## config.mk

```make
export PLATFORM = asap7
export DESIGN_NAME = ap_hs_job_master
export DESIGN_NICKNAME = d
export VERILOG_FILES = /design/src/rtl/ap_hs_pkg.sv /design/src/rtl/ap_hs_watchdog.sv /design/src/rtl/ap_hs_job_master.sv
export SDC_FILE = /design/constraint.sdc
export NUM_CORES = 1
export LEC_CHECK = 0
export BUFFER_PORTS_ARGS = -buffer_cell BUFx2_ASAP7_75t_R
export CAP_MARGIN = 20
export CORE_UTILIZATION = 52
export CORNER = WC
export CTS_BUF_LIST = BUFx4_ASAP7_75t_R BUFx8_ASAP7_75t_R BUFx16f_ASAP7_75t_R
export CTS_CLUSTER_DIAMETER = 40
export DETAILED_ROUTE_END_ITERATION = 16
export GPL_TIMING_DRIVEN = 0
export PLACE_DENSITY = 0.82
export SETUP_SLACK_MARGIN = 10.0
export SYNTH_ARGS = -nofsm -noshare
export SYNTH_HDL_FRONTEND = slang
export SYNTH_SLANG_ARGS = --single-unit
```

## constraint.sdc

```tcl
# times in ps, capacitances in fF
create_clock -name ap_clk -period 893 [get_ports ap_clk]
set_clock_uncertainty 5 [all_clocks]
set_input_delay 178.6 -clock ap_clk [delete_from_list [all_inputs] [get_ports ap_clk]]
set_output_delay 178.6 -clock ap_clk [all_outputs]
set_load 0.5 [all_outputs]
```

## src/rtl/ap_hs_pkg.sv

```systemverilog
// ap_hs_pkg
//   Shared definitions for the ap_ctrl_hs job master: FSM state encoding
//   and default widths/limits used by ap_hs_job_master and ap_hs_watchdog.
package ap_hs_pkg;

  typedef enum logic [1:0] {
    ST_IDLE  = 2'd0,  // waiting for a job on the command port
    ST_START = 2'd1,  // ap_start high, waiting for ap_ready
    ST_WAIT  = 2'd2,  // started, waiting for ap_done
    ST_RESP  = 2'd3   // result held on the response port
  } state_t;

  localparam int DATA_W_DEF  = 32;
  localparam int TO_W_DEF    = 16;
  localparam int TIMEOUT_DEF = 1000;
  localparam int JOB_CNT_W   = 16;

endpackage

```

## src/rtl/ap_hs_watchdog.sv

```systemverilog
// ap_hs_watchdog
//   Cycle counter that aborts a job which stays too long in START+WAIT.
//   The count is cleared when a job is accepted and advances on every
//   enabled cycle; 'expired' flags the enabled cycle in which the count
//   sits at TIMEOUT-1, i.e. the TIMEOUT-th cycle of the job.
// Ports:
//   clk, rst  : clock, asynchronous active-high reset
//   clr       : restart the count at zero (job acceptance)
//   en        : count this cycle (job in START or WAIT)
//   expired   : last allowed cycle of the job
module ap_hs_watchdog
  import ap_hs_pkg::*;
#(
  parameter int TO_W    = TO_W_DEF,
  parameter int TIMEOUT = TIMEOUT_DEF
) (
  input  logic clk,
  input  logic rst,
  input  logic clr,
  input  logic en,
  output logic expired
);

  localparam logic [TO_W-1:0] LAST = TO_W'(TIMEOUT - 1);

  logic [TO_W-1:0] count;

  always_ff @(posedge clk or posedge rst) begin
    if (rst) begin
      count <= '0;
    end else if (clr) begin
      count <= '0;
    end else if (en) begin
      count <= count + 1'b1;
    end
  end

  // The job leaves START/WAIT on expiry, so the count never passes LAST.
  assign expired = en && (count == LAST);

endmodule

```

## src/rtl/ap_hs_job_master.sv

```systemverilog
// ap_hs_job_master
//   Host-side initiator for an ap_ctrl_hs HLS core. Takes a job (s, e) on
//   the command port, holds the arguments on core_s/core_e, pulses the core
//   through ap_start/ap_ready, waits for ap_done and returns ap_return on
//   the response port. A watchdog turns a job that never finishes into a
//   timeout response (rsp_data=0, rsp_timeout=1).
// Ports:
//   ap_clk, ap_rst            : clock, asynchronous active-high reset
//   cmd_valid/cmd_ready       : job request handshake, cmd_s/cmd_e arguments
//   core_ap_*                 : ap_ctrl_hs block-level handshake to the core
//   core_s/core_e             : registered arguments, held until next job
//   core_ap_return            : core result
//   rsp_valid/rsp_ready       : response handshake, rsp_data/rsp_timeout
//   busy                      : a job is in flight or its response is held
//   job_count                 : completed response handshakes (wraps)
//
// Handshakes: both ports use strict valid/ready. A transfer happens on a
// rising edge where valid and ready are both high. cmd_ready is a pure
// function of state and core_ap_idle and never looks at cmd_valid.
// rsp_valid, once high, stays high with rsp_data/rsp_timeout stable until
// the transfer; it never depends on rsp_ready.
module ap_hs_job_master
  import ap_hs_pkg::*;
#(
  parameter int DATA_W  = DATA_W_DEF,
  parameter int TO_W    = TO_W_DEF,
  parameter int TIMEOUT = TIMEOUT_DEF
) (
  input  logic                 ap_clk,
  input  logic                 ap_rst,
  input  logic                 cmd_valid,
  output logic                 cmd_ready,
  input  logic [DATA_W-1:0]    cmd_s,
  input  logic [DATA_W-1:0]    cmd_e,
  output logic                 core_ap_start,
  input  logic                 core_ap_done,
  input  logic                 core_ap_idle,
  input  logic                 core_ap_ready,
  output logic [DATA_W-1:0]    core_s,
  output logic [DATA_W-1:0]    core_e,
  input  logic [DATA_W-1:0]    core_ap_return,
  output logic                 rsp_valid,
  input  logic                 rsp_ready,
  output logic [DATA_W-1:0]    rsp_data,
  output logic                 rsp_timeout,
  output logic                 busy,
  output logic [JOB_CNT_W-1:0] job_count
);

  state_t state_q;
  state_t state_d;

  logic accept;      // command transfer this cycle
  logic cap_return;  // normal completion: capture ap_return
  logic cap_abort;   // watchdog expiry without done
  logic rsp_fire;    // response transfer this cycle
  logic wd_en;
  logic wd_expired;

  assign cmd_ready = (state_q == ST_IDLE) && core_ap_idle;
  assign busy      = (state_q != ST_IDLE);
  assign wd_en     = (state_q == ST_START) || (state_q == ST_WAIT);

  ap_hs_watchdog #(
    .TO_W    (TO_W),
    .TIMEOUT (TIMEOUT)
  ) u_watchdog (
    .clk     (ap_clk),
    .rst     (ap_rst),
    .clr     (accept),
    .en      (wd_en),
    .expired (wd_expired)
  );

  // Next-state logic. A done that coincides with watchdog expiry is a
  // normal completion, so done is tested before expiry in both states.
  always_comb begin
    state_d    = state_q;
    accept     = 1'b0;
    cap_return = 1'b0;
    cap_abort  = 1'b0;
    rsp_fire   = 1'b0;
    case (state_q)
      ST_IDLE: begin
        if (cmd_valid && cmd_ready) begin
          accept  = 1'b1;
          state_d = ST_START;
        end
      end
      ST_START: begin
        if (core_ap_ready && core_ap_done) begin
          cap_return = 1'b1;
          state_d    = ST_RESP;
        end else if (wd_expired) begin
          cap_abort = 1'b1;
          state_d   = ST_RESP;
        end else if (core_ap_ready) begin
          state_d = ST_WAIT;
        end
      end
      ST_WAIT: begin
        if (core_ap_done) begin
          cap_return = 1'b1;
          state_d    = ST_RESP;
        end else if (wd_expired) begin
          cap_abort = 1'b1;
          state_d   = ST_RESP;
        end
      end
      ST_RESP: begin
        if (rsp_ready) begin
          rsp_fire = 1'b1;
          state_d  = ST_IDLE;
        end
      end
      default: state_d = ST_IDLE;
    endcase
  end

  always_ff @(posedge ap_clk or posedge ap_rst) begin
    if (ap_rst) begin
      state_q <= ST_IDLE;
    end else begin
      state_q <= state_d;
    end
  end

  // core_ap_start and rsp_valid are registered decodes of the next state so
  // that they are glitch-free and track the FSM exactly one edge later.
  always_ff @(posedge ap_clk or posedge ap_rst) begin
    if (ap_rst) begin
      core_ap_start <= 1'b0;
      rsp_valid     <= 1'b0;
      rsp_data      <= '0;
      rsp_timeout   <= 1'b0;
      core_s        <= '0;
      core_e        <= '0;
      job_count     <= '0;
    end else begin
      core_ap_start <= (state_d == ST_START);
      rsp_valid     <= (state_d == ST_RESP);
      if (accept) begin
        core_s <= cmd_s;
        core_e <= cmd_e;
      end
      // Captures only happen on the START/WAIT exits, so a stray done seen
      // in IDLE or RESP leaves the held response untouched.
      if (cap_return) begin
        rsp_data    <= core_ap_return;
        rsp_timeout <= 1'b0;
      end else if (cap_abort) begin
        rsp_data    <= '0;
        rsp_timeout <= 1'b1;
      end
      if (rsp_fire) begin
        job_count <= job_count + 1'b1;
      end
    end
  end

endmodule

```

==> results of run 1 <==
cells by family (layout without fill, tap and decap cells):
kind of cell / count (synthesis) / count (layout) / synth area share (%)
buffers and inverters: 149 / 403 / 8.47
and+or+nand+nor: 133 / 133 / 13.8
other: 1 / 133 / 0.0504
DFF: 133 / 133 / 58.1
xor gates and xnor gates: 22 / 22 / 4.10
AOI/OAI and AO/OA: 119 / 119 / 15.5
area by class of cell:
class,count,share of cell area (%)
multi-input combinational,274,24.3
sequential,133,42.4
clock inverter,14,1.07
buffer,26,1.66
inverter,123,4.56
tie,133,4.89
clock buffer,18,4.55
timing repair buffer,222,14.2
tap,94,2.30
synth_stat cells, types with 2 or more instances:
cell type,number
OAI21x1,8
XNOR2x2,13
OA21x2,67
BUFx2,25
DFFASRHQNx1,133
XNOR2x1,2
NAND2x1,72
OR3x1,13
INVx1,123
AND2x2,13
AOI21x1,3
OR4x2,2
AND3x1,11
OR2x4,2
OR5x1,3
XOR2x2,7
AO22x1,33
NOR2x1,4
OR4x1,7
AO21x1,5
OR2x2,4
metrics by stage:
stage | std cells | total power [mW]
after floorplan | 689 | 0.416
after global placement | 1002 | 0.500
after detailed placement | 1005 | 0.503
after CTS | 1037 | 0.683
after global routing | 1037 | 0.704
final | 1037 | 0.679
where the power goes:
group          switching (mW)  internal (mW)  total [mW]
combinational           0.103          0.142       0.246
clock                  0.0665          0.112       0.179
sequential             0.0356          0.219       0.255
registers in the layout, summed over array words and instances, names as in the netlist:
name,flops
core_s,32
rsp_valid,1
core_e,32
rsp_data,32
job_count,16
u_watchdog.count,16
core_ap_start,1
state_q,2
rsp_timeout,1
critical path, delay by kind of cell (launching register included):
family        cells  cell delay, ps
flops             1              96
buf+inv           3              97
simple gates      1              41
per-layer routing:
metal,share of wire [%],wire length [µm],up-vias
M1,-,-,2354
M2,32,593,3236
M3,48,877,431
M4,8.6,158,192
M5,11,206,4
M6,0,0,0
M7,0,0,-
worst max-delay path by stage:
stage	cells past startpoint	slack [ps]	end
finish	4	319	busy
global placement	2	-119	core_e[26]
detailed placement	7	328	job_count[15]
global route	4	302	busy
CTS	4	316	busy
floorplan	1	77	core_ap_start
==> flow_summary.yaml, run 1 <==
outcome:
  outcome: "completed"
routing:
  firstDrtPassIters: 4
  routed_via_density: 6.00
  antenna_left: 0
  vias: 6217
  wirelength_um: 1840
  drc: 0
  wl_per_cell_um: 1.77
  drt-initial-drc-count: 149
yosys:
  yosys_warnings: 1
  async_flop_share_pct: 100
  synth_cells: 557
  synth_ff_type: "DFFASRHQNx1"
  ys_seq_elements: 133
  ys_seq_area_share_pct: 58.1
  ys_types: 28
  netlist_area_um2: 86.8
  synth_area_leader_cell: "DFFASRHQNx1"
  synth_top_cells_by_area: "DFFASRHQNx1, OA21x2, NAND2x1"
  syn_avg_cell_area_um2: 0.156
  synth.top_cell.area_share_pct: 58.1
global_route:
  grt_use_m4_pct: 3.26
  m3_usage_pct: 19.9
  grt_pass1_wl_um: 2900
  use_m2_pct: 20.2
  grt_use_total_pct: 10.2
  busiest_layer: "M2"
  grt_overflow: 0
  grt_max_degree: 41
  grt_pass1_vias: 6004
critical_path:
  reg2reg_slack_ps: 387
  critPathLaunchType: "flop"
  reg2reg_from: "u_watchdog.count[0]"
  cp_slowest_cell: "DFFASRHQNx1"
  crit_path_end_kind: "output pin"
  r2r_end: "u_watchdog.count[13]"
  cp_max_fo: 10
  critPathKind: "flop to output pin"
  ff2ff_path_depth: 5
  crit_required_ps: 709
  path_common_cell: "BUFx2"
  worst_path_largest_cell_delay_ps: 96
  cp.arrival_ps: 390
  critical_path.cell_chain: "BUFx2, AND2x2, INVx1, BUFx2"
  startpoint: "state_q[0]"
clock_tree:
  clk_pin_slew_ps: 21
  worst_skew_pair.late_latency_ps: 156
  holdBufCountCts: 0
  ctsResizeCount: 0
  root_buffer: "BUFx4"
  numCtsBuffers: 17
  cts.sinks: 133
  htreeDepth: 4
  postCtsSetupBuffers: 0
  cts_tree: "built"
  clockBufferDepth: 2
layout:
  antennaDiodeCount: 0
  utilization_pct: 72.9
  seq_area_um2: 50.4
  most-common-layout-cells: "BUFx2, DFFASRHQNx1, TIEHIx1, INVx1, NAND2x1"
  area_growth_pct: 37.1
  fin_area_um2: 119
  multi_input_area_um2: 29.0
  drive_gt1_share_pct: 41.5
  fin_nets: 1033
  final_common_cell: "BUFx2"
  fillers: 831
power:
  vdd_drop_max_mv: 2.14
  p_leak_nw: 1110
  p_per_area_nw_per_um2: 5710
sta:
  worst_pin_slew_ps: 154
  setup_tns_ps: 0
  fin_crit_sh_pct: 64.3
  timing.hold.ws_ps: 44.3
  fmax_mhz: 1740
  final_max_slew_viol_count: 0
  layout_min_cycle_time_ps: 574
  max_slew_margin_pct: 52.0
  setup-violations-final: 0
  hold_viol: 0
  rsz0062_at_grt: "false"
  fin_ws_ps: 319
floorplan:
  rows: 47
  die_w_um: 14.9
  pin_count: 220
  start_util_pct: 53.2
  core_area_um2: 163
  fp.dieArea_um2: 223
  die_y_um: 14.9
placement:
  placement.io_buffers: 219
  dpl-instance-area_um2: 112
  gp_congestion: 0.576
  post-dp-hpwl_um: 1430
  place_ws_ps: 328
run:
  cap_viol_max_count: 0
min_path:
  min_path_type: "input pin to async pin"
Note: power is estimated with default switching activity, not from simulation.
==> inputs of run 2 (changes only) <==
==> constraint.sdc (replaced) <==
# times in ps, capacitances in fF
create_clock -name ap_clk -period 581 [get_ports ap_clk]
set_clock_uncertainty 5 [all_clocks]
set_input_delay 116.2 -clock ap_clk [delete_from_list [all_inputs] [get_ports ap_clk]]
set_output_delay 116.2 -clock ap_clk [all_outputs]
set_load 0.5 [all_outputs]
==> flow_summary.yaml, run 2 (synthesized netlist as in run 1, its figures left out) <==
floorplan:
  rows: 47
  core_area_um2: 163
  fp.dieArea_um2: 223
  die_y_um: 14.9
  start_util_pct: 53.2
  die_w_um: 14.9
  pin_count: 220
critical_path:
  critPathKind: "flop to output pin"
  cp.arrival_ps: 388
  crit_required_ps: 460
  crit_path_end_kind: "output pin"
  cp_max_fo: 10
  critPathLaunchType: "flop"
routing:
  antenna_left: 0
  wl_m3_um: 1020
  firstDrtPassIters: 4
  vias: 6739
  drc: 0
  wirelength_um: 2010
  wirelength_m2_um: 619
  drt-initial-drc-count: 152
  wl_per_cell_um: 1.77
  wl_m4_um: 190
  routed_via_density: 5.95
clock_tree:
  numCtsBuffers: 17
  cts.sinks: 133
  root_buffer: "BUFx4"
  cts_tree: "built"
  clockBufferDepth: 2
  ctsResizeCount: 0
  clk_pin_slew_ps: 22
  worst_skew_pair.late_latency_ps: 157
  htreeDepth: 4
layout:
  antennaDiodeCount: 0
  final_common_cell: "BUFx2"
  drive_gt1_share_pct: 46.9
  seq_area_um2: 50.4
  most-common-layout-cells: "BUFx2, DFFASRHQNx1, TIEHIx1, INVx1, NAND2x1"
  top_regs: "core_e x32, core_s x32, rsp_data x32"
  fin_nets: 1129
  fillers: 755
  multi_input_area_um2: 29.0
  area_growth_pct: 45.0
placement:
  gp_congestion: 0.568
  placement.io_buffers: 219
  post-dp-hpwl_um: 1440
global_route:
  grt_max_degree: 48
  grt_pass1_wl_um: 3200
  grt_pass1_vias: 6676
  grt_use_total_pct: 11.2
  grt_overflow: 0
sta:
  fmax_mhz: 1960
  worst_pin_slew_ps: 153
  hold_viol: 0
  layout_min_cycle_time_ps: 510
  final_max_slew_viol_count: 0
  setup_tns_ps: 0
  setup-violations-final: 0
  max_slew_margin_pct: 52.1
  fin_crit_sh_pct: 87.7
  rsz0062_at_grt: "false"
  timing.hold.ws_ps: 8.74
min_path:
  min_path_type: "input pin to async pin"
power:
  p_leak_nw: 1200
  vdd_drop_max_mv: 2.89
  p_per_area_nw_per_um2: 8370
run:
  cap_viol_max_count: 0
outcome:
  outcome: "completed"
## run 2: changes by cell type in the layout (fill, tap and decap cells not counted)
| cell | before | now |
|---|---|---|
| BUFx16f | 19 | 16 |
| BUFx24 | 0 | 2 |
| INVx5 | 3 | 4 |
| INVx4 | 5 | 4 |
| BUFx8 | 1 | 0 |
| BUFx2 | 244 | 341 |
| INVx2 | 2 | 3 |
## run 2: power breakdown
part	internal [mW]	switching (mW)
logic	0.224	0.165
clock network	0.168	0.103
registers	0.336	0.0560
total	0.728	0.323
## run 2: per-layer routing
metal  track usage [%]  up-vias  share of wire (%)
M3                23.1      488                 51
M2                21.8     3522                 31
M5                6.37        0                8.7
M7                   0        -                  0
M6                   0        0                  0
M1                   -     2546                  -
M4                3.63      183                9.5
## run 2: worst max-delay path, stage by stage (launching register included)
cell         delay [ps]
DFFASRHQNx1          96
BUFx2                56
AND2x2               41
INVx1                12
BUFx2                27
## run 2: layout make-up
class,instances,share of cell area (%)
clock inverters,15,1.04
well taps,94,2.18
multi-input cells,274,23.0
flip-flops and latches,133,40.1
plain buffers,26,1.56
clock buffers,17,4.16
repair buffers,318,19.0
inverters,123,4.33
tie cells,133,4.62
## run 2: repair_timing
item                                    CTS  global route
endpoints found under the setup margin    0             0
hold endpoints to repair                142             0
hold buffers                             97             0
setup buffers                             0             0
## run 2: final timing paths
path / endpoint / cells after the start / slack [ps] / start
setup reg to reg: u_watchdog.count[13] / 5 / 73 / u_watchdog.count[0]
min in group ap_clk: rsp_data[10] / 3 / 13 / core_ap_return[10]
max in group asynchronous: rsp_data[25] / 5 / 358 / ap_rst
hold reg to reg: rsp_timeout / 1 / 80 / rsp_timeout
setup / recovery: busy / 4 / 71 / state_q[0]
hold / removal: u_watchdog.count[11] / 3 / 9 / ap_rst
## run 2: through the flow
| step | utilization, % | area [µm²] | setup slack [ps] | cells | total power [mW] |
|---|---|---|---|---|---|
| 6_report | 77.1 | 126 | 71.3 | 1133 | 1.05 |
| 3_3_place_gp | 68.2 | 111 | 37.6 | 1002 | 0.766 |
| 5_1_grt | 77.1 | 126 | 54.7 | 1133 | 1.09 |
| 4_1_cts | 77.1 | 126 | 67.8 | 1133 | 1.05 |
| 3_5_place_dp | 68.8 | 112 | 78.1 | 1004 | 0.772 |
| 2_1_floorplan | - | 92.6 | 101 | 689 | 0.637 |
==> inputs of run 3 (changes only) <==
--- a/config.mk
+++ b/config.mk
@@ -12,9 +12,13 @@
 export CTS_BUF_LIST = BUFx4_ASAP7_75t_R BUFx8_ASAP7_75t_R BUFx16f_ASAP7_75t_R
 export CTS_CLUSTER_DIAMETER = 40
 export DETAILED_ROUTE_END_ITERATION = 16
+export GPL_ROUTABILITY_DRIVEN = 0
 export GPL_TIMING_DRIVEN = 0
-export PLACE_DENSITY = 0.82
+export PLACE_DENSITY = 0.81
+export REMOVE_ABC_BUFFERS = 1
 export SETUP_SLACK_MARGIN = 10.0
 export SYNTH_ARGS = -nofsm -noshare
 export SYNTH_HDL_FRONTEND = slang
+export SYNTH_HIERARCHICAL = 1
+export SYNTH_MINIMUM_KEEP_SIZE = 0
 export SYNTH_SLANG_ARGS = --single-unit
==> flow_summary.yaml, run 3 <==
outcome:
  outcome: "completed"
global_route:
  grt_overflow: 0
  grt_pass1_wl_um: 3470
  grt_use_total_pct: 11.9
  grt_max_degree: 42
  grt_pass1_vias: 6721
power:
  seqPwrFrac_pct: 35.4
  vdd_drop_max_mv: 3.36
  p_leak_nw: 1240
  p_int_mw: 0.798
  switchingPower_mw: 0.345
  p_clk_share_pct: 23.9
  pwr-share-comb_pct: 40.7
  sw_frac_of_total_pct: 30.2
  p_per_area_nw_per_um2: 8960
critical_path:
  cp_slowest_cell: "DFFASRHQNx1"
  cp_max_fo: 13
  critPathLaunchType: "flop"
  critical_path.cell_chain: "AND3x2, BUFx6f, BUFx6f, BUFx2"
  path_common_cell: "BUFx6f"
  cp.arrival_ps: 437
  critPathKind: "flop to output pin"
  crit_required_ps: 460
  worst_path_largest_cell_delay_ps: 108
  crit_path_end_kind: "output pin"
routing:
  wl_m4_um: 346
  maxUsedRoutingLayer: "M5"
  drc: 0
  routed_via_density: 6.32
  wl_per_cell_um: 1.93
  antenna_left: 0
  vias: 7209
  wirelength_m2_um: 717
  drt-initial-drc-count: 233
  wl_m3_um: 1060
  firstDrtPassIters: 4
  wirelength_um: 2210
placement:
  placedCellCount: 1001
  post-dp-hpwl_um: 1490
  placement.io_buffers: 219
clock_tree:
  cts.sinks: 133
  cts_tree: "built"
  numCtsBuffers: 17
  clk_pin_slew_ps: 21
  root_buffer: "BUFx4"
  clockBufferDepth: 2
  htreeDepth: 4
  worst_skew_pair.late_latency_ps: 157
yosys:
  async_flop_share_pct: 100
  netlist_area_um2: 88.1
  synth_area_leader_cell: "DFFASRHQNx1"
  synth.top_cell.area_share_pct: 57.2
  ys_types: 29
  ys_seq_elements: 133
  synth.most_common_cell: "DFFASRHQNx1"
  synth_cells: 573
  synth_common_cells: "DFFASRHQNx1, INVx1, OA21x2"
  syn_avg_cell_area_um2: 0.154
  ys_seq_area_share_pct: 57.2
  yosys_warnings: 33
  synth_top_cells_by_area: "DFFASRHQNx1, OA21x2, AO21x1"
  synth_ff_type: "DFFASRHQNx1"
floorplan:
  fp.dieArea_um2: 226
  die_y_um: 15.0
  core_area_um2: 164
  start_util_pct: 53.6
  rows: 47
  pin_count: 220
  die_w_um: 15.0
sta:
  fmax_mhz: 1790
  rsz0062_at_grt: "false"
  timing.hold.ws_ps: 9.63
  worst_pin_slew_ps: 207
  max_slew_margin_pct: 35.2
  fin_crit_sh_pct: 96.0
  layout_min_cycle_time_ps: 558
  hold_viol: 0
  final_max_slew_viol_count: 0
  setup-violations-final: 0
layout:
  fin_nets: 1137
  area_growth_pct: 44.9
  fin_cells: 1141
  drive_gt1_share_pct: 46.4
  top_regs: "core_e x32, core_s x32, rsp_data x32"
  fillers: 714
  antennaDiodeCount: 0
  final_common_cell: "BUFx2"
  most-common-layout-cells: "BUFx2, DFFASRHQNx1, TIEHIx1, INVx1, OA21x2"
min_path:
  min_path_type: "input pin to flop"
run:
  cap_viol_max_count: 0
==> run 3: cell count changes in the layout (fill, tap and decap cells not counted), moves of 4 or more <==
cell,change
NAND2x1,-67
BUFx2,-18
AO21x1,+60
BUFx16f,+4
BUFx6f,+12
NOR2x1,+5
AND2x2,-4
OR3x2,+4
==> run 3: kinds of logic (layout without fill, tap and decap cells) <==
| logic type | Yosys count | after routing | synth area share, % |
|---|---|---|---|
| AOI/OAI and AO/OA | 178 | 178 | 20.8 |
| DFF | 133 | 133 | 57.2 |
| other | 2 | 133 | 0.0993 |
| and+or+nand+nor | 78 | 81 | 8.42 |
| buffers and inverters | 160 | 500 | 9.38 |
| xor gates and xnor gates | 22 | 22 | 4.09 |
==> run 3: worst max-delay path, delay by kind of cell (launching register included) <==
kind          cells  cell delay [ps]
buf+inv           3              102
flops             1              108
simple gates      1               63
==> run 3: routing by layer <==
metal  global-route usage, %  up-vias
M1                         -     2640
M2                      27.2     3814
M3                      22.9      650
M4                      5.83      105
M5                      3.26        0
M6                         0        0
M7                         0        -
==> run 3: repair_timing <==
action                                 in CTS  in global routing
pin swaps                                   2                  1
gates cloned                                3                  0
resized for setup                           3                  3
setup buffers                               4                  3
hold buffers                               98                  0
setup endpoints to repair                  41                 33
endpoints found under the hold margin     110                  0
==> run 3: per-stage QoR <==
stage          setup TNS (ps)  instance area, µm²  util (%)  total power [mW]  setup WS (ps)
3_3_place_gp           -84299                 110      66.8             0.830           -842
4_1_cts                     0                 127      77.5              1.14           16.1
2_1_floorplan          -37179                91.2         -             0.691           -534
6_report                    0                 128      77.6              1.14           23.1
3_5_place_dp            -2494                 113      68.8             0.845          -77.1
5_1_grt                     0                 128      77.6              1.18           11.3
==> run 3: cell type report <==
| cell class | instances | area (µm²) | share of cell area (%) |
|---|---|---|---|
| tap | 94 | 2.74 | 2.15 |
| inverter | 127 | 5.61 | 4.40 |
| tie | 133 | 5.82 | 4.56 |
| clock inverter | 12 | 0.977 | 0.765 |
| sequential | 133 | 50.4 | 39.5 |
| multi-input combinational | 281 | 29.7 | 23.3 |
| timing repair buffer | 341 | 26.8 | 21.0 |
| clock buffer | 20 | 5.61 | 4.40 |
==> run 3: path summary, 6_finish.rpt <==
kind / startpoint / endpoint / slack, ps / cells past startpoint
max: state_q[1] / cmd_ready / 23 / 4
min: core_ap_return[25] / rsp_data[25] / 10 / 3
max reg2reg: state_q[1] / rsp_data[2] / 26 / 8
min reg2reg: rsp_timeout / rsp_timeout / 94 / 3
max in group asynchronous: ap_rst / core_e[12] / 422 / 5
min in group asynchronous: ap_rst / job_count[2] / 29 / 4
==> run 3: power groups by stage <==
stage,registers [mW],logic (mW),clock network (mW)
floorplan,0.405,0.286,0
global placement,0.411,0.419,0
detailed placement,0.410,0.435,0
CTS,0.404,0.457,0.275
global route,0.410,0.488,0.284
finish,0.405,0.466,0.273
